This run uses the IHP SG13G2 PDK with a modified .lib file. The gates' delay, capacitance and power values were changed, so the results differ from those of the original IHP SG13G2. The other PDK files (.lef, .gds, wire RC) are unchanged.

===== src/rtl/prog_updown_counter_p.sv =====
// Programmable up/down triangle counter with a chip-select register bus.
// Counts PLR -> ULR -> LLR -> PLR (or the mirrored order) for CCR cycles or continuously.
module prog_updown_counter_p #(
    parameter int WIDTH  = 8,
    parameter int CWIDTH = 8
) (
    input  logic             clk,
    input  logic             reset,
    input  logic             ncs,
    input  logic             nwr,
    input  logic             nrd,
    input  logic [2:0]       addr,
    input  logic [WIDTH-1:0] din,
    output logic [WIDTH-1:0] dout,
    output logic             dout_en,
    input  logic             start,
    input  logic             stop,
    output logic [WIDTH-1:0] cout,
    output logic             dir,
    output logic             err,
    output logic             ec,
    output logic             busy
);
    typedef enum logic [2:0] {
        IDLE      = 3'd0,
        UP_ULR    = 3'd1,
        DOWN_LLR  = 3'd2,
        UP_PLR    = 3'd3,
        DOWN_LLR0 = 3'd4,
        UP_ULR0   = 3'd5,
        DOWN_PLR  = 3'd6
    } state_t;

    state_t              r_state;
    logic [WIDTH-1:0]    r_plr, r_ulr, r_llr, r_cout, r_dout;
    logic [CWIDTH-1:0]   r_ccr, r_rem;
    logic [1:0]          r_ctrl;
    logic                r_dir, r_err, r_ec, r_busy, r_dout_en, r_start_d;

    state_t              w_state_nxt, w_first;
    logic [WIDTH-1:0]    w_cout_nxt, w_step, w_rdata;
    logic [CWIDTH-1:0]   w_rem_nxt;
    logic [3:0]          w_pre, w_post;
    logic                w_dir_nxt, w_ec_nxt, w_busy_nxt, w_up, w_end, w_start_edge;
    logic                w_wr, w_rd;

    function automatic logic [WIDTH-1:0] f_target(input state_t s);
        case (s)
            UP_ULR, UP_ULR0:     f_target = r_ulr;
            DOWN_LLR, DOWN_LLR0: f_target = r_llr;
            default:             f_target = r_plr;
        endcase
    endfunction

    function automatic state_t f_next(input state_t s);
        case (s)
            UP_ULR:    f_next = DOWN_LLR;
            DOWN_LLR:  f_next = UP_PLR;
            DOWN_LLR0: f_next = UP_ULR0;
            UP_ULR0:   f_next = DOWN_PLR;
            default:   f_next = s;
        endcase
    endfunction

    function automatic logic f_is_up(input state_t s);
        f_is_up = (s == UP_ULR) || (s == UP_PLR) || (s == UP_ULR0);
    endfunction

    // Walks past phases whose target is already reached; bit 3 flags a closed cycle.
    function automatic logic [3:0] f_resolve(input state_t s, input logic [WIDTH-1:0] v);
        state_t p;
        logic   e;
        p = s;
        e = 1'b0;
        for (int k = 0; k < 3; k++) begin
            if (!e && (p != IDLE) && (v == f_target(p))) begin
                if ((p == UP_PLR) || (p == DOWN_PLR)) e = 1'b1;
                else p = f_next(p);
            end else begin
                e = e;
            end
        end
        f_resolve = {e, p};
    endfunction

    assign w_wr         = !ncs && !nwr;
    assign w_rd         = !ncs && !nrd && nwr;
    assign w_start_edge = start && !r_start_d;
    assign w_first      = r_ctrl[1] ? DOWN_LLR0 : UP_ULR;

    // Read-data multiplexer
    always_comb begin
        w_rdata = {WIDTH{1'b0}};
        case (addr)
            3'd0:    w_rdata = r_plr;
            3'd1:    w_rdata = r_ulr;
            3'd2:    w_rdata = r_llr;
            3'd3:    w_rdata = WIDTH'(r_ccr);
            3'd4:    w_rdata = {{(WIDTH-2){1'b0}}, r_ctrl};
            3'd5:    w_rdata = WIDTH'(r_rem);
            3'd6:    w_rdata = r_cout;
            default: w_rdata = {WIDTH{1'b0}};
        endcase
    end

    // Counter next-state: pre-resolve zero-length phases, step once, then detect cycle close
    always_comb begin
        w_state_nxt = r_state;
        w_cout_nxt  = r_cout;
        w_rem_nxt   = r_rem;
        w_dir_nxt   = 1'b0;
        w_ec_nxt    = 1'b0;
        w_busy_nxt  = r_busy;
        w_pre       = f_resolve(r_state, r_cout);
        w_up        = f_is_up(state_t'(w_pre[2:0]));
        w_step      = w_up ? (r_cout + WIDTH'(1)) : (r_cout - WIDTH'(1));
        w_post      = f_resolve(state_t'(w_pre[2:0]), w_step);
        w_end       = w_pre[3] || w_post[3];
        case (r_state)
            IDLE: begin
                if (w_start_edge && !r_err) begin
                    if ((r_ccr == {CWIDTH{1'b0}}) && !r_ctrl[0]) begin
                        w_ec_nxt = 1'b1;
                    end else begin
                        w_state_nxt = w_first;
                        w_cout_nxt  = r_plr;
                        w_rem_nxt   = r_ccr;
                        w_busy_nxt  = 1'b1;
                    end
                end else begin
                    w_busy_nxt = 1'b0;
                end
            end
            default: begin
                if (stop) begin
                    w_state_nxt = IDLE;
                    w_busy_nxt  = 1'b0;
                end else begin
                    if (w_pre[3]) begin
                        w_dir_nxt = r_dir;
                    end else begin
                        w_cout_nxt = w_step;
                        w_dir_nxt  = w_up;
                    end
                    w_state_nxt = w_end ? w_first : state_t'(w_post[2:0]);
                    if (w_end && !r_ctrl[0]) begin
                        w_rem_nxt = r_rem - CWIDTH'(1);
                        if (r_rem == CWIDTH'(1)) begin
                            w_ec_nxt    = 1'b1;
                            w_busy_nxt  = 1'b0;
                            w_state_nxt = IDLE;
                        end else begin
                            w_ec_nxt = 1'b0;
                        end
                    end else begin
                        w_rem_nxt = r_rem;
                    end
                end
            end
        endcase
    end

    // State, configuration, bus and status registers
    always_ff @(posedge clk) begin
        if (!reset) begin
            r_state   <= IDLE;
            r_plr     <= WIDTH'(1);
            r_ulr     <= {WIDTH{1'b1}};
            r_llr     <= {WIDTH{1'b0}};
            r_ccr     <= {CWIDTH{1'b0}};
            r_ctrl    <= 2'b00;
            r_rem     <= {CWIDTH{1'b0}};
            r_cout    <= {WIDTH{1'b0}};
            r_dir     <= 1'b0;
            r_ec      <= 1'b0;
            r_busy    <= 1'b0;
            r_err     <= 1'b0;
            r_dout    <= {WIDTH{1'b0}};
            r_dout_en <= 1'b0;
            r_start_d <= 1'b0;
        end else begin
            r_state   <= w_state_nxt;
            r_cout    <= w_cout_nxt;
            r_rem     <= w_rem_nxt;
            r_dir     <= w_dir_nxt;
            r_ec      <= w_ec_nxt;
            r_busy    <= w_busy_nxt;
            r_start_d <= start;
            r_err     <= (r_plr < r_llr) || (r_plr > r_ulr);
            if (w_wr && !r_busy) begin
                case (addr)
                    3'd0:    r_plr  <= din;
                    3'd1:    r_ulr  <= din;
                    3'd2:    r_llr  <= din;
                    3'd3:    r_ccr  <= CWIDTH'(din);
                    3'd4:    r_ctrl <= din[1:0];
                    default: r_ctrl <= r_ctrl;
                endcase
            end else begin
                r_ctrl <= r_ctrl;
            end
            r_dout_en <= w_rd;
            r_dout    <= w_rd ? w_rdata : r_dout;
        end
    end

    assign cout    = r_cout;
    assign dir     = r_dir;
    assign err     = r_err;
    assign ec      = r_ec;
    assign busy    = r_busy;
    assign dout    = r_dout;
    assign dout_en = r_dout_en;

endmodule


===== config.mk =====
export PLATFORM = ihp-sg13g2
export DESIGN_NAME = prog_updown_counter_p
export DESIGN_NICKNAME = d
export VERILOG_FILES = /design/src/rtl/prog_updown_counter_p.sv
export SDC_FILE = /design/constraint.sdc
export NUM_CORES = 1
export LEC_CHECK = 0
export BUFFER_PORTS_ARGS = -buffer_cell sg13g2_buf_2
export CAP_MARGIN = 25
export CORE_AREA = 25 25 179 182
export DETAILED_ROUTE_END_ITERATION = 7
export DIE_AREA = 0 0 204 207
export HOLD_SLACK_MARGIN = 0.03
export LIB_FILES = /design/modified/sg13g2_stdcell_typ_1p20V_25C.lib
export PLACE_DENSITY = 0.84
export SLEW_MARGIN = 40
export SYNTH_ARGS = -nofsm -noshare
export SYNTH_HDL_FRONTEND = slang
export SYNTH_SLANG_ARGS = --single-unit
export TNS_END_PERCENT = 50

===== constraint.sdc =====
create_clock -name clk -period 7.05 [get_ports clk]
set_clock_uncertainty 0.05 [all_clocks]
set_input_delay 1.0575 -clock clk [delete_from_list [all_inputs] [get_ports clk]]
set_output_delay 1.0575 -clock clk [all_outputs]
set_load 0.01 [all_outputs]

===== ihp-sg13g2_excerpts/config.mk =====
# Excerpt of ihp-sg13g2/config.mk
# The design's config.mk overrides what is set with ?=.
export DONT_USE_CELLS += \
sg13g2_lgcp_1 \
sg13g2_sighold \
sg13g2_slgcp_1 \
sg13g2_dfrbp_2
export IO_PLACER_V ?= Metal2
export IO_PLACER_H ?= Metal3
export CORE_MARGIN ?= 17.5
export PLACE_DENSITY ?= 0.65
export MIN_ROUTING_LAYER    ?= Metal2
export MAX_ROUTING_LAYER    ?= Metal5

===== ihp-sg13g2_excerpts/tech.lef =====
# Excerpt of ihp-sg13g2/lef/sg13g2_tech.lef
LAYER Metal1
  TYPE ROUTING ;
  DIRECTION HORIZONTAL ;
  PITCH 0.42 ;
  WIDTH 0.16 ;
END Metal1
LAYER Metal2
  TYPE ROUTING ;
  DIRECTION VERTICAL ;
  PITCH 0.48 ;
  WIDTH 0.20 ;
END Metal2
LAYER Metal3
  TYPE ROUTING ;
  DIRECTION HORIZONTAL ;
  PITCH 0.42 ;
  WIDTH 0.20 ;
END Metal3
LAYER Metal4
  TYPE ROUTING ;
  DIRECTION VERTICAL ;
  PITCH 0.48 ;
  WIDTH 0.20 ;
END Metal4
LAYER Metal5
  TYPE ROUTING ;
  DIRECTION HORIZONTAL ;
  PITCH 0.42 ;
  WIDTH 0.20 ;
END Metal5
# Excerpt of ihp-sg13g2/lef/sg13g2_stdcell.lef
SITE CoreSite
  CLASS CORE ;
  SIZE 0.48 BY 3.78 ;
END CoreSite

===== ihp-sg13g2_excerpts/setRC.tcl =====
# Excerpt of ihp-sg13g2/setRC.tcl
# Resistance in kohm and capacitance in pF, per um of wire. Final timing uses extracted values instead.
set_layer_rc -layer Metal2 -resistance 2.53519E-03 -capacitance 1.69121E-04
set_layer_rc -layer Metal3 -resistance 1.54329E-03 -capacitance 1.82832E-04
set_layer_rc -layer Metal4 -resistance 6.31424E-04 -capacitance 1.66454E-04
set_layer_rc -layer Metal5 -resistance 6.84051E-04 -capacitance 8.57431E-05
set_wire_rc -signal -resistance 2.07259E-03 -capacitance 1.73072E-04
set_wire_rc -clock -resistance 2.48603E-03 -capacitance 1.44812E-04

===== ihp-sg13g2_excerpts/modified/cells.lib =====
/* modified .lib (not the original values) */
/* An excerpt, not the whole library; the values are the modified ones that the flow read. Cells:
   for some kinds of gate, the type with the most total area after synthesis of run 1. It also
   covers part of the worst setup path after layout of run 1. Delay tables are given for some arcs
   of that path, cut to the rows and columns near its slews and loads. Where several tables fit an
   arc's edges, the slowest sets its delay; tables that set no delay on this path are left out. The
   other tables are samples, cut to their first index points. Everything else is left out. */
/* /design/modified/sg13g2_stdcell_typ_1p20V_25C.lib (modified) */
library (sg13g2_stdcell_typ_1p20V_25C) {
  delay_model : table_lookup;
  capacitive_load_unit (1,pf);
  leakage_power_unit : "1pW";
  time_unit : "1ns";
  voltage_unit : "1V";
  nom_voltage : 1.2;
  power_lut_template (POWER_7x7ds1) {
    variable_1 : input_transition_time;
    variable_2 : total_output_net_capacitance;
  }
  lu_table_template (TIMING_DELAY_7x7ds1) {
    variable_1 : input_net_transition;
    variable_2 : total_output_net_capacitance;
  }
  power_lut_template (passive_POWER_7x1ds1) {
    variable_1 : input_transition_time;
  }
  cell (sg13g2_a21oi_1) {
    area : 9.072;
    cell_leakage_power : 269.021;
    pin (Y) {
      direction : "output";
      function : "!((A1*A2)+B1)";
      internal_power () {
        related_pin : "B1";
        rise_power (POWER_7x7ds1) {
          index_1 ("0.0186, 0.0966, 0.174");
          index_2 ("0.001, 0.0234");
          values ( \
            "0.00205045, 0.00245955", \
            "0.0019961, 0.00223201", \
            "0.0021369, 0.00216202" \
          );
        }
      }
    }
    pin (A1) {
      direction : "input";
      capacitance : 0.0030742;
      rise_capacitance : 0.00304564;
      fall_capacitance : 0.00310276;
    }
    pin (A2) {
      direction : "input";
      capacitance : 0.00311048;
      rise_capacitance : 0.00315774;
      fall_capacitance : 0.00306322;
    }
    pin (B1) {
      direction : "input";
      capacitance : 0.00293586;
      rise_capacitance : 0.00300778;
      fall_capacitance : 0.00286395;
    }
  }
  cell (sg13g2_a22oi_1) {
    area : 10.8486;
    pin (Y) {
      direction : "output";
      function : "!((A1*A2)+(B1*B2))";
      timing () {
        related_pin : "B2";
        timing_sense : negative_unate;
        timing_type : combinational;
        when : "(A1 * !A2)";
        cell_fall (TIMING_DELAY_7x7ds1) {
          index_1 ("0.0186, 0.0966");
          index_2 ("0.001, 0.0234");
          values ( \
            "0.0328726, 0.122083", \
            "0.0568578, 0.161898" \
          );
        }
      }
    }
    pin (A1) {
      direction : "input";
      capacitance : 0.00316568;
      rise_capacitance : 0.00314218;
      fall_capacitance : 0.00318918;
    }
    pin (A2) {
      direction : "input";
      capacitance : 0.0031576;
      rise_capacitance : 0.00321;
      fall_capacitance : 0.00310522;
    }
    pin (B1) {
      direction : "input";
      capacitance : 0.00309863;
      rise_capacitance : 0.00323855;
      fall_capacitance : 0.00295871;
    }
    pin (B2) {
      direction : "input";
      capacitance : 0.0030757;
      rise_capacitance : 0.00314037;
      fall_capacitance : 0.00301104;
    }
  }
  cell (sg13g2_and2_1) {
    area : 9.072;
    cell_leakage_power : 213.296;
    pin (X) {
      direction : "output";
      function : "(A*B)";
      timing () {
        related_pin : "A";
        timing_sense : positive_unate;
        timing_type : combinational;
        cell_rise (TIMING_DELAY_7x7ds1) {
          index_1 ("0.0186, 0.0966, 0.174");
          index_2 ("0.0234, 0.039, 0.0648");
          values ( \
            "0.0783476, 0.103695, 0.14524", \
            "0.0975821, 0.122886, 0.164522", \
            "0.110313, 0.135748, 0.177388" \
          );
        }
      }
    }
    pin (A) {
      direction : "input";
      capacitance : 0.00287309;
      rise_capacitance : 0.00287514;
      fall_capacitance : 0.00287104;
    }
    pin (B) {
      direction : "input";
      capacitance : 0.00286582;
      rise_capacitance : 0.00292613;
      fall_capacitance : 0.0028055;
    }
  }
  cell (sg13g2_buf_1) {
    area : 7.2576;
    cell_leakage_power : 195.261;
    pin (X) {
      direction : "output";
      function : "A";
      timing () {
        related_pin : "A";
        timing_sense : positive_unate;
        timing_type : combinational;
        cell_rise (TIMING_DELAY_7x7ds1) {
          index_1 ("0.0186, 0.0966, 0.174, 0.3294, 0.6408");
          index_2 ("0.0234, 0.039, 0.0648, 0.108");
          values ( \
            "0.0853331, 0.117579, 0.170806, 0.259717", \
            "0.110429, 0.142727, 0.195871, 0.284918", \
            "0.126376, 0.158614, 0.211846, 0.300774", \
            "0.150001, 0.182178, 0.23517, 0.323993", \
            "0.184266, 0.216167, 0.269091, 0.357585" \
          );
        }
      }
    }
    pin (A) {
      direction : "input";
      capacitance : 0.00215022;
      rise_capacitance : 0.00217809;
      fall_capacitance : 0.00212235;
    }
  }
  cell (sg13g2_dfrbpq_1) {
    area : 48.9888;
    cell_leakage_power : 985.296;
    pin (Q) {
      direction : "output";
      function : "IQ";
      timing () {
        related_pin : "CLK";
        timing_sense : non_unate;
        timing_type : rising_edge;
        cell_rise (TIMING_DELAY_7x7ds1) {
          index_1 ("0.0186, 0.0966");
          index_2 ("0.001, 0.0234, 0.039");
          values ( \
            "0.0859716, 0.121856, 0.14568", \
            "0.106636, 0.142836, 0.166724" \
          );
        }
      }
    }
    pin (CLK) {
      direction : "input";
      capacitance : 0.00326822;
      rise_capacitance : 0.00350383;
      fall_capacitance : 0.00299334;
      internal_power () {
        rise_power (passive_POWER_7x1ds1) {
          index_1 ("0.0186, 0.0966, 0.174");
          values ( \
            "0.0161283, 0.0155643, 0.0156029" \
          );
        }
      }
    }
    pin (D) {
      direction : "input";
      capacitance : 0.00167515;
      rise_capacitance : 0.00166325;
      fall_capacitance : 0.00168707;
    }
    pin (RESET_B) {
      direction : "input";
      capacitance : 0.00600226;
      rise_capacitance : 0.00601398;
      fall_capacitance : 0.00599249;
    }
    ff (IQ,IQN) {
      clear : "RESET_B'";
      clocked_on : "CLK";
      next_state : "D";
    }
  }
  cell (sg13g2_inv_1) {
    area : 5.4432;
    cell_leakage_power : 98.915;
    pin (Y) {
      direction : "output";
      function : "!(A)";
      timing () {
        related_pin : "A";
        timing_sense : negative_unate;
        timing_type : combinational;
        cell_rise (TIMING_DELAY_7x7ds1) {
          index_1 ("0.0186, 0.0966, 0.174");
          index_2 ("0.001, 0.0234");
          values ( \
            "0.0195365, 0.0806521", \
            "0.0378417, 0.12101", \
            "0.0469863, 0.152978" \
          );
        }
      }
    }
    pin (A) {
      direction : "input";
      capacitance : 0.0025807;
      rise_capacitance : 0.00262728;
      fall_capacitance : 0.00253414;
    }
  }
  cell (sg13g2_mux2_1) {
    area : 18.144;
    cell_leakage_power : 443.41;
    pin (X) {
      direction : "output";
      function : "(!S*A0)+(S*A1)";
      timing () {
        related_pin : "A0";
        timing_sense : positive_unate;
        timing_type : combinational;
        cell_rise (TIMING_DELAY_7x7ds1) {
          index_1 ("0.0186, 0.0966");
          index_2 ("0.001, 0.0234, 0.039");
          values ( \
            "0.0451022, 0.0854183, 0.11076", \
            "0.0653764, 0.105882, 0.131279" \
          );
        }
      }
    }
    pin (A0) {
      direction : "input";
      capacitance : 0.00278055;
      rise_capacitance : 0.00282301;
      fall_capacitance : 0.00273808;
    }
    pin (A1) {
      direction : "input";
      capacitance : 0.00288461;
      rise_capacitance : 0.0029269;
      fall_capacitance : 0.00284232;
    }
    pin (S) {
      direction : "input";
      capacitance : 0.00505031;
      rise_capacitance : 0.00509659;
      fall_capacitance : 0.00500403;
    }
  }
  cell (sg13g2_nand2_1) {
    area : 7.2576;
    cell_leakage_power : 95.8698;
    pin (Y) {
      direction : "output";
      function : "!(A*B)";
      internal_power () {
        related_pin : "B";
        rise_power (POWER_7x7ds1) {
          index_1 ("0.0186, 0.0966");
          index_2 ("0.001, 0.0234, 0.039");
          values ( \
            "0.00209078, 0.00224892, 0.00222247", \
            "0.00192727, 0.00210301, 0.00210858" \
          );
        }
      }
    }
    pin (A) {
      direction : "input";
      capacitance : 0.00320338;
      rise_capacitance : 0.00324968;
      fall_capacitance : 0.00315708;
    }
    pin (B) {
      direction : "input";
      capacitance : 0.00330571;
      rise_capacitance : 0.00343659;
      fall_capacitance : 0.00317482;
    }
  }
  cell (sg13g2_nand4_1) {
    area : 10.8864;
    pin (Y) {
      direction : "output";
      function : "!(A*B*C*D)";
      timing () {
        related_pin : "D";
        timing_sense : negative_unate;
        timing_type : combinational;
        cell_rise (TIMING_DELAY_7x7ds1) {
          index_1 ("0.0186, 0.0966");
          index_2 ("0.001, 0.0234");
          values ( \
            "0.0232402, 0.0680789", \
            "0.0459534, 0.0978908" \
          );
        }
      }
    }
    pin (A) {
      direction : "input";
      capacitance : 0.00318684;
      rise_capacitance : 0.00322174;
      fall_capacitance : 0.00315193;
    }
    pin (B) {
      direction : "input";
      capacitance : 0.00334148;
      rise_capacitance : 0.00344875;
      fall_capacitance : 0.0032342;
    }
    pin (C) {
      direction : "input";
      capacitance : 0.00336227;
      rise_capacitance : 0.00348365;
      fall_capacitance : 0.00324089;
    }
    pin (D) {
      direction : "input";
      capacitance : 0.00332927;
      rise_capacitance : 0.00346461;
      fall_capacitance : 0.00319394;
    }
  }
  cell (sg13g2_nor2_1) {
    area : 7.2576;
    cell_leakage_power : 193.212;
    pin (Y) {
      direction : "output";
      function : "!(A+B)";
    }
    pin (A) {
      direction : "input";
      capacitance : 0.00291905;
      rise_capacitance : 0.00289169;
      fall_capacitance : 0.00294641;
    }
    pin (B) {
      direction : "input";
      capacitance : 0.0028023;
      rise_capacitance : 0.00287306;
      fall_capacitance : 0.00273153;
    }
  }
  cell (sg13g2_nor4_2) {
    area : 21.7728;
    pin (Y) {
      direction : "output";
      function : "!(A+B+C+D)";
      timing () {
        related_pin : "C";
        timing_sense : negative_unate;
        timing_type : combinational;
        cell_rise (TIMING_DELAY_7x7ds1) {
          index_1 ("0.0186, 0.0966");
          index_2 ("0.001, 0.0468, 0.078");
          values ( \
            "0.0960641, 0.384831, 0.578495", \
            "0.120923, 0.41226, 0.60651" \
          );
        }
      }
    }
    pin (A) {
      direction : "input";
      capacitance : 0.00552852;
      rise_capacitance : 0.00546466;
      fall_capacitance : 0.00559238;
    }
    pin (B) {
      direction : "input";
      capacitance : 0.00548847;
      rise_capacitance : 0.00547182;
      fall_capacitance : 0.00550512;
    }
    pin (C) {
      direction : "input";
      capacitance : 0.00544518;
      rise_capacitance : 0.00547214;
      fall_capacitance : 0.00541821;
    }
    pin (D) {
      direction : "input";
      capacitance : 0.00531261;
      rise_capacitance : 0.00548993;
      fall_capacitance : 0.00513529;
    }
  }
  cell (sg13g2_o21ai_1) {
    area : 9.072;
    cell_leakage_power : 284.94;
    pin (Y) {
      direction : "output";
      function : "!((A1+A2)*B1)";
      timing () {
        related_pin : "A1";
        timing_sense : negative_unate;
        timing_type : combinational;
        cell_fall (TIMING_DELAY_7x7ds1) {
          index_1 ("0.0186, 0.0966, 0.174, 0.3294");
          index_2 ("0.001, 0.0234");
          values ( \
            "0.031513, 0.0961411", \
            "0.0497843, 0.120057", \
            "0.0611225, 0.140283", \
            "0.0757996, 0.173093" \
          );
        }
      }
    }
    pin (A1) {
      direction : "input";
      capacitance : 0.00394471;
      rise_capacitance : 0.00405309;
      fall_capacitance : 0.00383634;
    }
    pin (A2) {
      direction : "input";
      capacitance : 0.0039085;
      rise_capacitance : 0.00412722;
      fall_capacitance : 0.00368978;
    }
    pin (B1) {
      direction : "input";
      capacitance : 0.00375527;
      rise_capacitance : 0.00386056;
      fall_capacitance : 0.00364998;
    }
  }
  cell (sg13g2_or4_1) {
    area : 14.5152;
    cell_leakage_power : 220.914;
    pin (X) {
      direction : "output";
      function : "(A+B+C+D)";
      timing () {
        related_pin : "A";
        timing_sense : positive_unate;
        timing_type : combinational;
        cell_rise (TIMING_DELAY_7x7ds1) {
          index_1 ("0.0186, 0.0966, 0.174");
          index_2 ("0.001, 0.0234");
          values ( \
            "0.0520135, 0.105637", \
            "0.0851851, 0.138691", \
            "0.108107, 0.162564" \
          );
        }
      }
    }
    pin (A) {
      direction : "input";
      capacitance : 0.00219967;
      rise_capacitance : 0.00221087;
      fall_capacitance : 0.00218848;
    }
    pin (B) {
      direction : "input";
      capacitance : 0.00212258;
      rise_capacitance : 0.00215241;
      fall_capacitance : 0.00209275;
    }
    pin (C) {
      direction : "input";
      capacitance : 0.00209473;
      rise_capacitance : 0.00213806;
      fall_capacitance : 0.00205141;
    }
    pin (D) {
      direction : "input";
      capacitance : 0.00202495;
      rise_capacitance : 0.00211358;
      fall_capacitance : 0.00193631;
    }
  }
  cell (sg13g2_tiehi) {
    area : 7.2576;
    cell_leakage_power : 91.1638;
    pin (L_HI) {
      direction : "output";
      function : "1";
    }
  }
  cell (sg13g2_xnor2_1) {
    area : 14.5152;
    cell_leakage_power : 327.209;
    pin (Y) {
      direction : "output";
      function : "!(A^B)";
      timing () {
        related_pin : "A";
        timing_sense : non_unate;
        timing_type : combinational;
        cell_rise (TIMING_DELAY_7x7ds1) {
          index_1 ("0.0186, 0.0966, 0.174");
          index_2 ("0.001, 0.0234, 0.039");
          values ( \
            "0.0315497, 0.108121, 0.160281", \
            "0.0475239, 0.126778, 0.17915", \
            "0.0574474, 0.142893, 0.195717" \
          );
        }
      }
    }
    pin (A) {
      direction : "input";
      capacitance : 0.00612775;
      rise_capacitance : 0.00616393;
      fall_capacitance : 0.00609157;
    }
    pin (B) {
      direction : "input";
      capacitance : 0.00554626;
      rise_capacitance : 0.00556947;
      fall_capacitance : 0.00552304;
    }
  }
}

# results with the modified .lib
==> Yosys cells after proc, flatten, opt, wreduce, memory -nomap -nowiden <==
Index checks and enable logic that the tools add are counted.
{ "op_classes": {"addsub": 3, "n_lt_le_gt_ge": 2, "n_eq_ne": 54, "n_mux": 68, "n_bitwise": 1, "reduce_logical": 73} }
{ "op_table": {"columns": ["op", "count"], "rows": [
  ["8-bit one-hot mux with 2 select lines", 6],
  ["8-bit 2-to-1 mux", 11],
  ["3-bit one-hot mux with 4 select lines", 6],
  ["3-bit equality test (second input constant)", 21],
  ["3-bit 2-to-1 mux", 20],
  ["8-bit one-hot mux with 7 select lines", 1],
  ["8-bit equality test", 6],
  ["3-bit by 2-bit equality test with 1-bit output (second input constant)", 14],
  ["1-bit 2-to-1 mux", 24],
  ["3-bit nonzero test", 8],
  ["2-bit OR reduction", 12],
  ["3-bit by 1-bit equality test with 1-bit output (second input constant)", 7],
  ["1-bit logical AND", 18],
  ["8-bit by 1-bit subtractor with 8-bit output (second input constant)", 2],
  ["2-bit AND reduction", 6],
  ["1-bit zero test", 11],
  ["1-bit logical OR", 10],
  ["8-bit by 1-bit adder with 8-bit output (second input constant)", 1],
  ["8-bit by 1-bit equality test with 1-bit output (second input constant)", 1],
  ["8-bit > comparator", 1],
  ["8-bit zero test", 1],
  ["8-bit less-than comparator", 1],
  ["4-bit AND reduction", 2],
  ["3-bit zero test", 2],
  ["other kinds (7)", 9]
]} }
{ "totals": {"register_bits": 67, "in_bits": 18, "out_inout_bits": 21, "word_cells": 216} }

==> Logic depth before layout (Yosys ltp) <==
Gate-level depths: netlist of run 1.
{ "logic_depth": {"ltp_word": 43, "depth_mapped": 40, "depth_no_buf": 26} }

==> Worst setup path after synthesis of run 1 <==
Ideal clock, no wire load.
{ "synth_path": {"path_kind": "register to register", "startpoint": "reg r_state[1]", "endpoint": "reg r_rem[3]", "setup_ps": 69, "arrival_time_ps": 3429, "required_time_ps": 6931, "setup_slack_ps": 3502, "stages_incl_launch_ff": 36, "path_buffers": 10, "period_less_slack_ps": 3548, "path_cell_list": "dfrbpq_1 buf_16 mux2_1 a221oi_1 mux2_1 or4_1 nor4_2 buf_4 buf_2 mux2_1 xnor2_1 nor4_1 buf_2 a21oi_1 nor4_1 buf_2 xnor2_1 and3_1 nand4_1 buf_1 nor3_2 buf_4 or2_1 buf_2 nor3_1 nor4_2 nand3_1 nor4_2 a221oi_1 or4_1 or4_1 buf_2 and2_1 buf_4 or2_1 a21oi_1"} }
{ "synth_via": {"elab_chain_len": 41, "word_cells_on_any_way": 125, "cone_classes": "eq/ne (45); mux (35); reduce/logical (45)"} }
{ "synth_rtl": {"columns": ["element", "line", "rtl"], "rows": [
  ["start, declared", "34", "state_t r_state;"],
  ["start signal, assigned", "182", "r_state <= w_state_nxt;"],
  ["branches (longest 41 deep; another with 8-bit one-hot mux with 2 select lines)", null, null],
  ["end signal, assigned", "172", "r_rem <= {CWIDTH{1'b0}};"],
  ["end signal, assigned", "184", "r_rem <= w_rem_nxt;"],
  ["end, declared", "36", "logic [CWIDTH-1:0] r_ccr, r_rem;"]
]} }
Parallel ways; which one is timed is not known.
A chain may end at the register's enable or synchronous reset.

==> Worst setup path in the final report of run 1 <==
{ "layout_path": {"startpoint": "reg r_state[1]", "endpoint": "reg r_rem[4]"} }
The elaborated chain is that of the path after synthesis.

==> The excerpt's cells in the synthesized netlist of run 1 <==
{ "synth_cells_by_type": {"columns": ["cell", "count", "area_um2"], "rows": [
  ["dfrbpq_1", 67, 3282.2],
  ["a21oi_1", 102, 925.3],
  ["nand2_1", 117, 849.1],
  ["mux2_1", 44, 798.3],
  ["o21ai_1", 84, 762.0],
  ["nor2_1", 101, 733.0],
  ["buf_1", 84, 609.6],
  ["a22oi_1", 54, 585.8],
  ["xnor2_1", 28, 406.4],
  ["and2_1", 36, 326.6],
  ["inv_1", 50, 272.2],
  ["nand4_1", 14, 152.4],
  ["nor4_2", 7, 152.4],
  ["or4_1", 9, 130.6],
  ["tiehi", 1, 7.3],
  ["types not in the excerpt (24)", 331, 3997.1],
  ["total", 1129, 13990.6]
]} }

==> Cell delays on the worst setup path of the routed design of run 1 <==
With extracted wires. A load is pins plus wire; the timer also models wire resistance, so a delay can differ from the table's value at that load.
{ "layout_launch": {"path_kind": "register to register", "launch_clock_arrival_ns": 0.1967} }
{ "layout_arcs": {"columns": ["cell", "arc", "edge_in_out", "wire_delay_in_ns", "in_slew_ns", "output_load_pF", "arc_delay_ns", "t_out_ns"], "rows": [
  ["dfrbpq_1", "CLK->Q", "rise->rise", 0.0000, 0.0203, 0.0159, 0.1102, 0.3069],
  ["buf_1", "A->X", "rise->rise", 0.0001, 0.0400, 0.0346, 0.1152, 0.4222],
  ["buf_1", "A->X", "rise->rise", 0.0005, 0.1085, 0.0299, 0.1261, 0.5488],
  ["buf_1", "A->X", "rise->rise", 0.0004, 0.0946, 0.0298, 0.1229, 0.6720],
  ["buf_1", "A->X", "rise->rise", 0.0002, 0.0942, 0.0289, 0.1210, 0.7932],
  ["nor2b_1", "B_N->Y", "rise->rise", 0.0001, 0.0917, 0.0170, 0.2072, 1.0006],
  ["o21ai_1", "A1->Y", "rise->fall", 0.0002, 0.1658, 0.0120, 0.0984, 1.0992],
  ["nand4_1", "D->Y", "fall->rise", 0.0002, 0.0682, 0.0067, 0.0503, 1.1496],
  ["nand4_1", "A->Y", "rise->fall", 0.0001, 0.0400, 0.0099, 0.0926, 1.2423],
  ["nor4_2", "C->Y", "fall->rise", 0.0001, 0.0956, 0.0441, 0.3945, 1.6369],
  ["buf_1", "A->X", "rise->rise", 0.0005, 0.4352, 0.0393, 0.1940, 1.8314],
  ["buf_1", "A->X", "rise->rise", 0.0008, 0.1234, 0.0334, 0.1364, 1.9685],
  ["[... 11 more ...]", null, null, null, null, null, null, null],
  ["nand2_1", "A->Y", "fall->rise", 0.0001, 0.0863, 0.0047, 0.0371, 4.7328],
  ["a22oi_1", "B2->Y", "rise->fall", 0.0000, 0.0283, 0.0145, 0.0906, 4.8234],
  ["nor3_1", "A->Y", "fall->rise", 0.0001, 0.1114, 0.0269, 0.3548, 5.1784],
  ["buf_1", "A->X", "rise->rise", 0.0002, 0.3777, 0.0236, 0.1557, 5.3342],
  ["a21oi_2", "A1->Y", "rise->fall", 0.0001, 0.0776, 0.0171, 0.0904, 5.4247],
  ["a221oi_1", "B1->Y", "fall->rise", 0.0002, 0.0772, 0.0045, 0.1400, 5.5650],
  ["nor2b_1", "B_N->Y", "rise->rise", 0.0000, 0.1248, 0.0125, 0.1901, 5.7551],
  ["or4_1", "A->X", "rise->rise", 0.0001, 0.1271, 0.0175, 0.1338, 5.8890],
  ["and2_1", "A->X", "rise->rise", 0.0002, 0.0635, 0.0326, 0.1038, 5.9931],
  ["buf_1", "A->X", "rise->rise", 0.0005, 0.0811, 0.0235, 0.1055, 6.0991],
  ["o21ai_1", "A1->Y", "rise->fall", 0.0002, 0.0756, 0.0038, 0.0534, 6.1528],
  ["a21oi_1", "A1->Y", "fall->rise", 0.0000, 0.0320, 0.0051, 0.0717, 6.2245]
]} }
{ "layout_path_end": {"arrival_time_ns": 6.2246, "required_time_ns": 7.1397, "setup_slack_ns": 0.9151} }

# results with the modified .lib
==> results of run 1 <==
[worst max-delay path, delay by kind of cell, from the launching register on]
kind | cells | cell delay [ns]
buffers and inverters | 8 | 1.09
XOR/XNOR | 1 | 0.13
AND/OR/NAND/NOR | 14 | 3.20
AO/OA/AOI/OAI | 11 | 1.48
flip-flops | 1 | 0.11
[area by class of cell]
cell class	count	area [um2]
repair buffers	139	1078
multi-input cells	889	9292
fillers	1275	8383
tie cells	67	486.3
flip-flops and latches	67	3282
inverters	50	272.2
clock buffers	30	938.0
[report_power, final]
part           switching [W]  internal (W)
sequential        0.00000519      0.000754
combinational       0.000112     0.0000690
clock               0.000150      0.000568
total               0.000267       0.00139
[Yosys cell counts, types with 18 or more instances]
cell type,instances
a21oi_1,102
a22oi_1,54
a221oi_1,30
nor4_1,18
dfrbpq_1,67
a21o_1,23
nor2b_1,21
nand2b_1,29
mux2_1,44
buf_1,84
and2_1,36
nand2_1,117
o21ai_1,84
nor2_1,101
xnor2_1,28
nor3_1,34
nand3_1,46
buf_2,22
inv_1,50
[sequential cells by signal, summed over array words and instances (netlist names)]
signal,count
busy,1
cout,8
dir,1
dout,8
dout_en,1
ec,1
err,1
r_ccr,8
r_ctrl,2
r_llr,8
r_plr,8
r_rem,8
r_start_d,1
r_state,3
r_ulr,8
[cell families after synthesis]
group,synth area share [%]
AOI/OAI and AO/OA,22.17
xor gates and xnor gates,3.320
buffers and inverters,10.09
DFF,23.46
muxes,7.885
other,0.05187
and+or+nand+nor,33.02
[path summary, 6_finish.rpt]
path	end	slack, ns	depth (start not counted)
min reg2reg	r_rem[7]	0.15	2
min	r_rem[7]	0.15	2
max	r_rem[4]	0.92	34
max reg2reg	r_rem[4]	0.92	34
[layer usage]
layer	up-vias	track usage, %	share of wire (%)	wire length [um]
Metal1	4190	-	-	-
Metal2	4190	29.74	42	16530
Metal3	796	19.00	44	17200
Metal4	65	1.820	13	5212
Metal5	-	0.1398	1.3	525
[stage by stage]
stage,cell area [um2],instances,hold WS [ns],worst slack [ns]
final,15350,1242,0.1548,0.9151
after global routing,15350,1242,0.1669,0.6933
after CTS,15350,1242,0.1542,1.220
after detailed placement,14410,1212,0.1500,1.236
after global placement,14410,1212,0.1446,1.599
after floorplan,14470,1195,0.1268,3.502
==> metrics, run 1 <==
r2r startpoint r_state[1]; status finished, violations left; I/O pin count 39; Synth Flop Type dfrbpq_1; pins over their fanout limit 1; Hold Startpoint r_rem[7]; Period minus WS final 6.135 ns; Clock Tree Root buf_8; Initial Utilization 58.96%; Post-CTS Setup Bufs 0; Mean Syn Cell Area 12.39 um2; setup TNS 0 ns; nets 1249; Slowest-stage cell, CP nor4_1; diode count 0; initial antenna violation count 0; global-route wire length before repair 59820 um; Setup violations, final 0; Yosys top cell by area dfrbpq_1; post-CTS sizing 0; DRC 0; maxcap violations 0; Critical Path End Type flop; Leakage roughly 1000 nW; number of global-route vias before repair ~8600; transition time of the tightest slew-check pin 0.9431 ns; Max Fanout on Critical Path 8; area grow syn2layout 9.686%; Worst VDD drop 2.644 mV; initial drt markers 1256; CTS tree done; cts hold-fix bufs 0; crit path DAT 6.22 ns; Via Count 9241; Worst path most repeated cell buf_1; # H-tree levels 4; Worst-Skew Late Latency about 0.21 ns; Hold/Removal Path Class flop to flop; unrepaired setup endpoints after global routing no; Req. time, crit path between 7 and 8 ns; Setup crit start kind flop; Worst path max stage delay a little under 0.8 ns; Max clock buf depth 2; Seq cells post-synth between 60 and 70; CORE AREA 23730 um2; Die X ~200 um; Fmax 0.1630 GHz; Routed WL 39460 um; Power Dens Cells 108.1 nW/um2; Synthesis Warnings 1; die area 42230 um2; post-synthesis cell count around 1100; sequential share of the synthesized area between 20% and 30%; post-route ant nets 0; Post-Route Utilization 64.68%; CTS Buf Count 17; share of layout cells above drive strength 1 7.488%; gr usage total between 10% and 20%; Final Cycle Share 87.02%; Row Count 41; Final Hold Fails 0; Rel. slew slack 62.39%; die height 207 um; largest net degree at the start of global routing 17; Sink Count between 60 and 70; tap cells 0; max-slew violation count 0; global route overflow 0; commonest non-fill, non-tap cell in the layout nand2_1; top cell type's share of synthesized area 23.46%; crit path kind flop to flop; Vias/cell 7.440; most frequent cells in the layout nand2_1 (117), a21oi_1 (102), nor2_1 (101), buf_1 (101), o21ai_1 (84); post-synth cell types 39; failing checks max-fanout violations; TritonRoute pass-1 iters 5; top cells by area, synth dfrbpq_1 (23%), a21oi_1 (6.6%), nand2_1 (6.1%); WL per Instance 31.77 um; clk slew on worst S/H paths roughly 0.020 ns; Crit. Startpoint r_state[1]; gp weighted congestion 0.6612; Port Buffers 38; dpl hpwl 30650 um; Tot Pwr 0.001659 W; Post-Syn Area 13990 um2
Note: power is estimated with default switching activity, not from simulation.
==> inputs of run 2 (changes only) <==
CORE_AREA = 20 20 174 177   (was 25 25 179 182)
DIE_AREA = 0 0 194 197   (was 0 0 204 207)
# results with the modified .lib
==> run 2 against run 1 <==
The flow still finishes with violations (max-fanout violations). First-iteration DRC count decreased by 10%. Fmax decreased by 0.89%. Count of clock-buffer cells in the layout unchanged. Combinational power about the same. Routed wire length decreased by 2.1%. Final area about the same. Via count decreased by 0.65%. Critical path depth decreased by 2.
==> metrics, run 2 (synthesis results as in run 1) <==
status finished, violations left; failing checks max-fanout violations; Max Fanout on Critical Path 8 (unchanged); TritonRoute pass-1 iters 5 (unchanged); CTS Buf Count 17 (unchanged); gr usage total 13.32% (+1.0 points); Critical Path End Type flop; max-slew violation count 0 (unchanged); CTS tree done; share of layout cells above drive strength 1 7.494% (about the same); global route overflow 0 (unchanged); CORE AREA 23220 um2 (-2.1%); diode count 0 (unchanged); Final Hold Fails 0 (unchanged); Worst path max stage delay 0.78 ns (about the same); # H-tree levels 4 (unchanged); Power Dens Cells 108.1 nW/um2 (about the same); crit path DAT 6.28 ns (+0.06 ns); nets 1248 (-0.080%); Max clock buf depth 2 (unchanged); Routed WL 38630 um (-2.1%); I/O pin count 39 (unchanged); Worst VDD drop 1.935 mV (-27%); dpl hpwl 30310 um (-1.1%); final hold slack 0.1381 ns (-0.01664 ns); Setup violations, final 0 (unchanged); pins over their fanout limit 1 (unchanged); GR Util Metal2 31.30% (+1.6 points); largest net degree at the start of global routing 17 (unchanged); Row Count 40 (-2.4%); Clock Tree Root buf_8; Metal3 Use GR 20.39% (+1.4 points); number of global-route vias before repair 8328 (-3.1%); Hold/Removal Path Class flop to flop; initial antenna violation count 0 (unchanged); Port Buffers 38 (unchanged); Final Cycle Share 87.80% (+0.78 points); DRC 0 (unchanged); tap cells 0 (unchanged); setup TNS 0 ns (unchanged); clk slew on worst S/H paths 0.02 ns (about the same); die area 38220 um2 (-9.5%); initial drt markers 1131 (-10%); Post-CTS Setup Bufs 0 (unchanged); crit path kind flop to flop; most frequent cells in the layout nand2_1 (117), a21oi_1 (102), nor2_1 (101); Fmax 0.1616 GHz (-0.89%); transition time of the tightest slew-check pin 0.9287 ns (-0.01445 ns); cts hold-fix bufs 0 (unchanged); Via Count 9181 (-0.65%); Period minus WS final 6.190 ns (+0.05517 ns); post-route ant nets 0 (unchanged); Slowest-stage cell, CP nor4_1; Die X 194 um (-4.9%); WL per Instance 31.13 um (-2.0%); Worst path most repeated cell buf_1; post-CTS sizing 0 (unchanged); Setup crit start kind flop; gp weighted congestion 0.6232 (-5.7%); Top Usage Layer GRT Metal2; Metal4 Use GR 2.596% (+0.78 points); maxcap violations 0 (unchanged); Leakage 961.8 nW (-3.7%); die height 197 um (-4.8%); area grow syn2layout 9.635% (about the same); unrepaired setup endpoints after global routing no; Worst-Skew Late Latency 0.21 ns (about the same); Req. time, crit path 7.14 ns (about the same); Sink Count 67 (unchanged); Rel. slew slack 62.96% (+0.58 points); global-route wire length before repair 58000 um (-3.0%); Vias/cell 7.398 (-0.57%); commonest non-fill, non-tap cell in the layout nand2_1; Initial Utilization 60.25% (+1.3 points)
run 2: changes by cell type in the layout (fill, tap and decap cells not counted), sizes merged:
cell | before | now
buf | 169 | 168
run 2: path summary, 6_finish.rpt:
check        startpoint  endpoint  slack [ns]  depth (start not counted)
max          r_state[1]  r_rem[3]        0.86                         32
min            r_ulr[0]  r_ulr[0]        0.14                          2
max reg2reg  r_state[1]  r_rem[3]        0.86                         32
min reg2reg    r_ulr[0]  r_ulr[0]        0.14                          2
run 2: area by class of cell:
| type | instances | area, um2 |
|---|---|---|
| Multi-Input combinational cell | 889 | 9292 |
| Fill cell | 1195 | 7884 |
| Sequential cell | 67 | 3282 |
| Timing Repair Buffer | 138 | 1071 |
| Clock buffer | 30 | 938.0 |
| Tie cell | 67 | 486.3 |
| Inverter | 50 | 272.2 |
run 2: worst max-delay path, delay by kind of cell, from the launching register on:
family                 cells  cell delay (ns)
buffers and inverters      6             0.93
AND/OR/NAND/NOR           13             3.54
AO/OA/AOI/OAI              8             0.94
multiplexers               3             0.35
flip-flops                 1             0.14
XOR/XNOR                   2             0.18
run 2: power breakdown:
group / total [W] / switching [W] / internal (W)
logic: 0.000180 / 0.000110 / 0.0000692
registers: 0.000759 / 0.00000481 / 0.000754
clock network: 0.000719 / 0.000151 / 0.000568
run 2: per-layer routing:
layer / wire, um / share of wire (%)
Metal4: 5940 / 15
Metal3: 16160 / 42
Metal2: 15910 / 41
Metal5: 614 / 1.6
run 2: metrics by stage:
| step | setup WS [ns] | total power, W | utilization (%) | std cells | cell area (um2) |
|---|---|---|---|---|---|
| after floorplan | 3.502 | 0.0009015 | - | 1195 | 14470 |
| after global placement | 1.519 | 0.0009333 | 62.02 | 1211 | 14400 |
| after detailed placement | 1.234 | 0.0009363 | 62.02 | 1211 | 14400 |
| after CTS | 1.171 | 0.001658 | 66.05 | 1241 | 15340 |
| after global routing | 0.6060 | 0.001692 | 66.05 | 1241 | 15340 |
| final | 0.8600 | 0.001658 | 66.05 | 1241 | 15340 |
==> inputs of run 3 (changes only) <==
CELL_PAD_IN_SITES_DETAIL_PLACEMENT = 2   (was unset)
CELL_PAD_IN_SITES_GLOBAL_PLACEMENT = 2   (was unset)
CORE_AREA = 20 20 202 205   (was 20 20 174 177)
DIE_AREA = 0 0 222 225   (was 0 0 194 197)
PLACE_DENSITY = 0.94   (was 0.84)
# results with the modified .lib
==> run 3 against run 2 <==
The run still ends with max-fanout violations unresolved. Die area up 31%. First-iteration DRC count down 4.3%. Final cell count up 0.24%. Critical path type unchanged. Combinational power up 10%. Routed wire length up 48%. Sequential power about the same. Critical path depth down 1. Largest cell class unchanged.
==> metrics, run 3 (synthesis results as in run 1) <==
WL per Instance 45.82 um (+47%); global-route wire length before repair 83210 um (+43%); Slowest-stage cell, CP nor4_1; Period minus WS final 5.672 ns (-0.5177 ns); Setup violations, final 0 (unchanged); Die X 222 um (+14%); DRC 0 (unchanged); Hold/Removal Path Class flop to flop; status finished, violations left; unrepaired setup endpoints after global routing no; cts hold-fix bufs 0 (unchanged); dpl hpwl 41120 um (+36%); die height 225 um (+14%); Initial Utilization 42.50% (-18 points); Critical Path End Type flop; gr usage total 15.12% (+1.8 points); Hold Startpoint dout[1]; initial antenna violation count 0 (unchanged); post-route ant nets 0 (unchanged); WHS Endpoint dout[1]; initial drt markers 1082 (-4.3%); Worst VDD drop 2.717 mV (+40%); R2R cell count 31 (-3.1%); clk slew on worst S/H paths 0.02 ns (about the same); Post-Route Utilization 46.67% (-19 points); final hold slack 0.1655 ns (+0.02742 ns); die area 49950 um2 (+31%); maxcap violations 0 (unchanged); Max clock buf depth 2 (unchanged); Req. time, crit path 7.14 ns (about the same); Setup crit start kind flop; nets 1251 (+0.24%); reg-to-reg slack, setup 1.38 ns (+0.52 ns); Post-CTS Setup Bufs 0 (unchanged); global route overflow 0 (unchanged); FF/Latch Area 3282 um2 (unchanged); Routed WL 56990 um (+48%); Port Buffers 38 (unchanged); crit path DAT 5.76 ns (-0.52 ns); CTS Buf Count 17 (unchanged); Multi-input gate area 9292 um2 (unchanged); Worst path max stage delay 0.60 ns (-0.18 ns); setup TNS 0 ns (unchanged); Critical R2R Capture r_rem[7]; Vias/cell 8.089 (+9.3%); # H-tree levels 4 (unchanged); Rel. slew slack 69.48% (+6.5 points); Fmax 0.1763 GHz (+9.1%); Row Count 48 (+20%); CTS tree done; diode count 0 (unchanged); share of layout cells above drive strength 1 7.476% (-0.018 points); post-CTS sizing 0 (unchanged); Final Cycle Share 80.46% (-7.3 points); pins over their fanout limit 1 (unchanged); Max Fanout on Critical Path 8 (unchanged); Final Hold Fails 0 (unchanged); tap cells 0 (unchanged); r2r startpoint r_state[2]; Worst path most repeated cell buf_1; FILL cells 2246 (+88%); setup ws final 1.378 ns (+0.5177 ns); Clock Tree Root buf_8; TritonRoute pass-1 iters 4 (-1); transition time of the tightest slew-check pin 0.7653 ns (-0.1634 ns); Hold Path Depth 2 (unchanged); max-slew violation count 0 (unchanged); area grow syn2layout 9.790%; gp weighted congestion 0.5698 (-8.6%); dpl ws 1.627 ns (+0.3936 ns); Worst-Skew Late Latency 0.21 ns (about the same); I/O pin count 39 (unchanged); Power Dens Cells 110.4 nW/um2 (+2.1%); largest net degree at the start of global routing 17 (unchanged); failing checks max-fanout violations; Leakage 1857 nW (+93%); commonest non-fill, non-tap cell in the layout nand2_1; CORE AREA 32920 um2 (+42%); Via Count 10060 (+9.6%); most frequent cells in the layout nand2_1 (117), buf_1 (103), a21oi_1 (102); Sink Count 67 (unchanged); number of global-route vias before repair 9762 (+17%); Tot Pwr 0.001695 W (+2.2%); crit path kind flop to flop
-- run 3: worst max-delay path by stage --
stage,cells past startpoint,slack [ns],from,endpoint
2_1_floorplan,35,3.50,r_state[1],r_rem[3]
3_3_place_gp,31,1.92,r_state[2],r_rem[5]
3_5_place_dp,32,1.63,r_state[1],r_rem[5]
4_1_cts,32,1.58,r_state[1],r_rem[7]
5_1_grt,32,1.05,r_state[1],r_rem[7]
6_report,31,1.38,r_state[2],r_rem[7]
-- run 3: cell type report --
cell class,count,area share [%]
Multi-Input combinational cell,889,60.48
Clock buffer,30,6.106
Timing Repair Buffer,141,7.110
Sequential cell,67,21.37
Inverter,50,1.772
Tie cell,67,3.165
-- run 3: critical path, delay by kind of cell (launching register included) --
family	cells	cell delay, ns
and+or+nand+nor	12	2.40
AOI/OAI and AO/OA	9	1.56
buffers and inverters	6	0.97
muxes	2	0.29
xor gates and xnor gates	2	0.22
DFF	1	0.12
-- run 3: where the power goes --
group | internal, W | switching, W | total [W]
Sequential | 0.000754 | 0.00000590 | 0.000760
Clock | 0.000568 | 0.000167 | 0.000737
Combinational | 0.0000696 | 0.000129 | 0.000198
Total | 0.00139 | 0.000302 | 0.00170
-- run 3: through the flow --
step	instance area, um2	instances
2_1_floorplan	14470	1195
3_3_place_gp	14420	1214
3_5_place_dp	14420	1214
4_1_cts	15360	1244
5_1_grt	15360	1244
6_report	15360	1244
-- run 3: metal layers --
metal,vias to the layer above,wire (um),GRT usage (%)
Metal1,4202,-,-
Metal2,5071,27040,37.65
Metal3,778,23060,21.43
Metal4,12,6800,3.330
Metal5,-,101,0
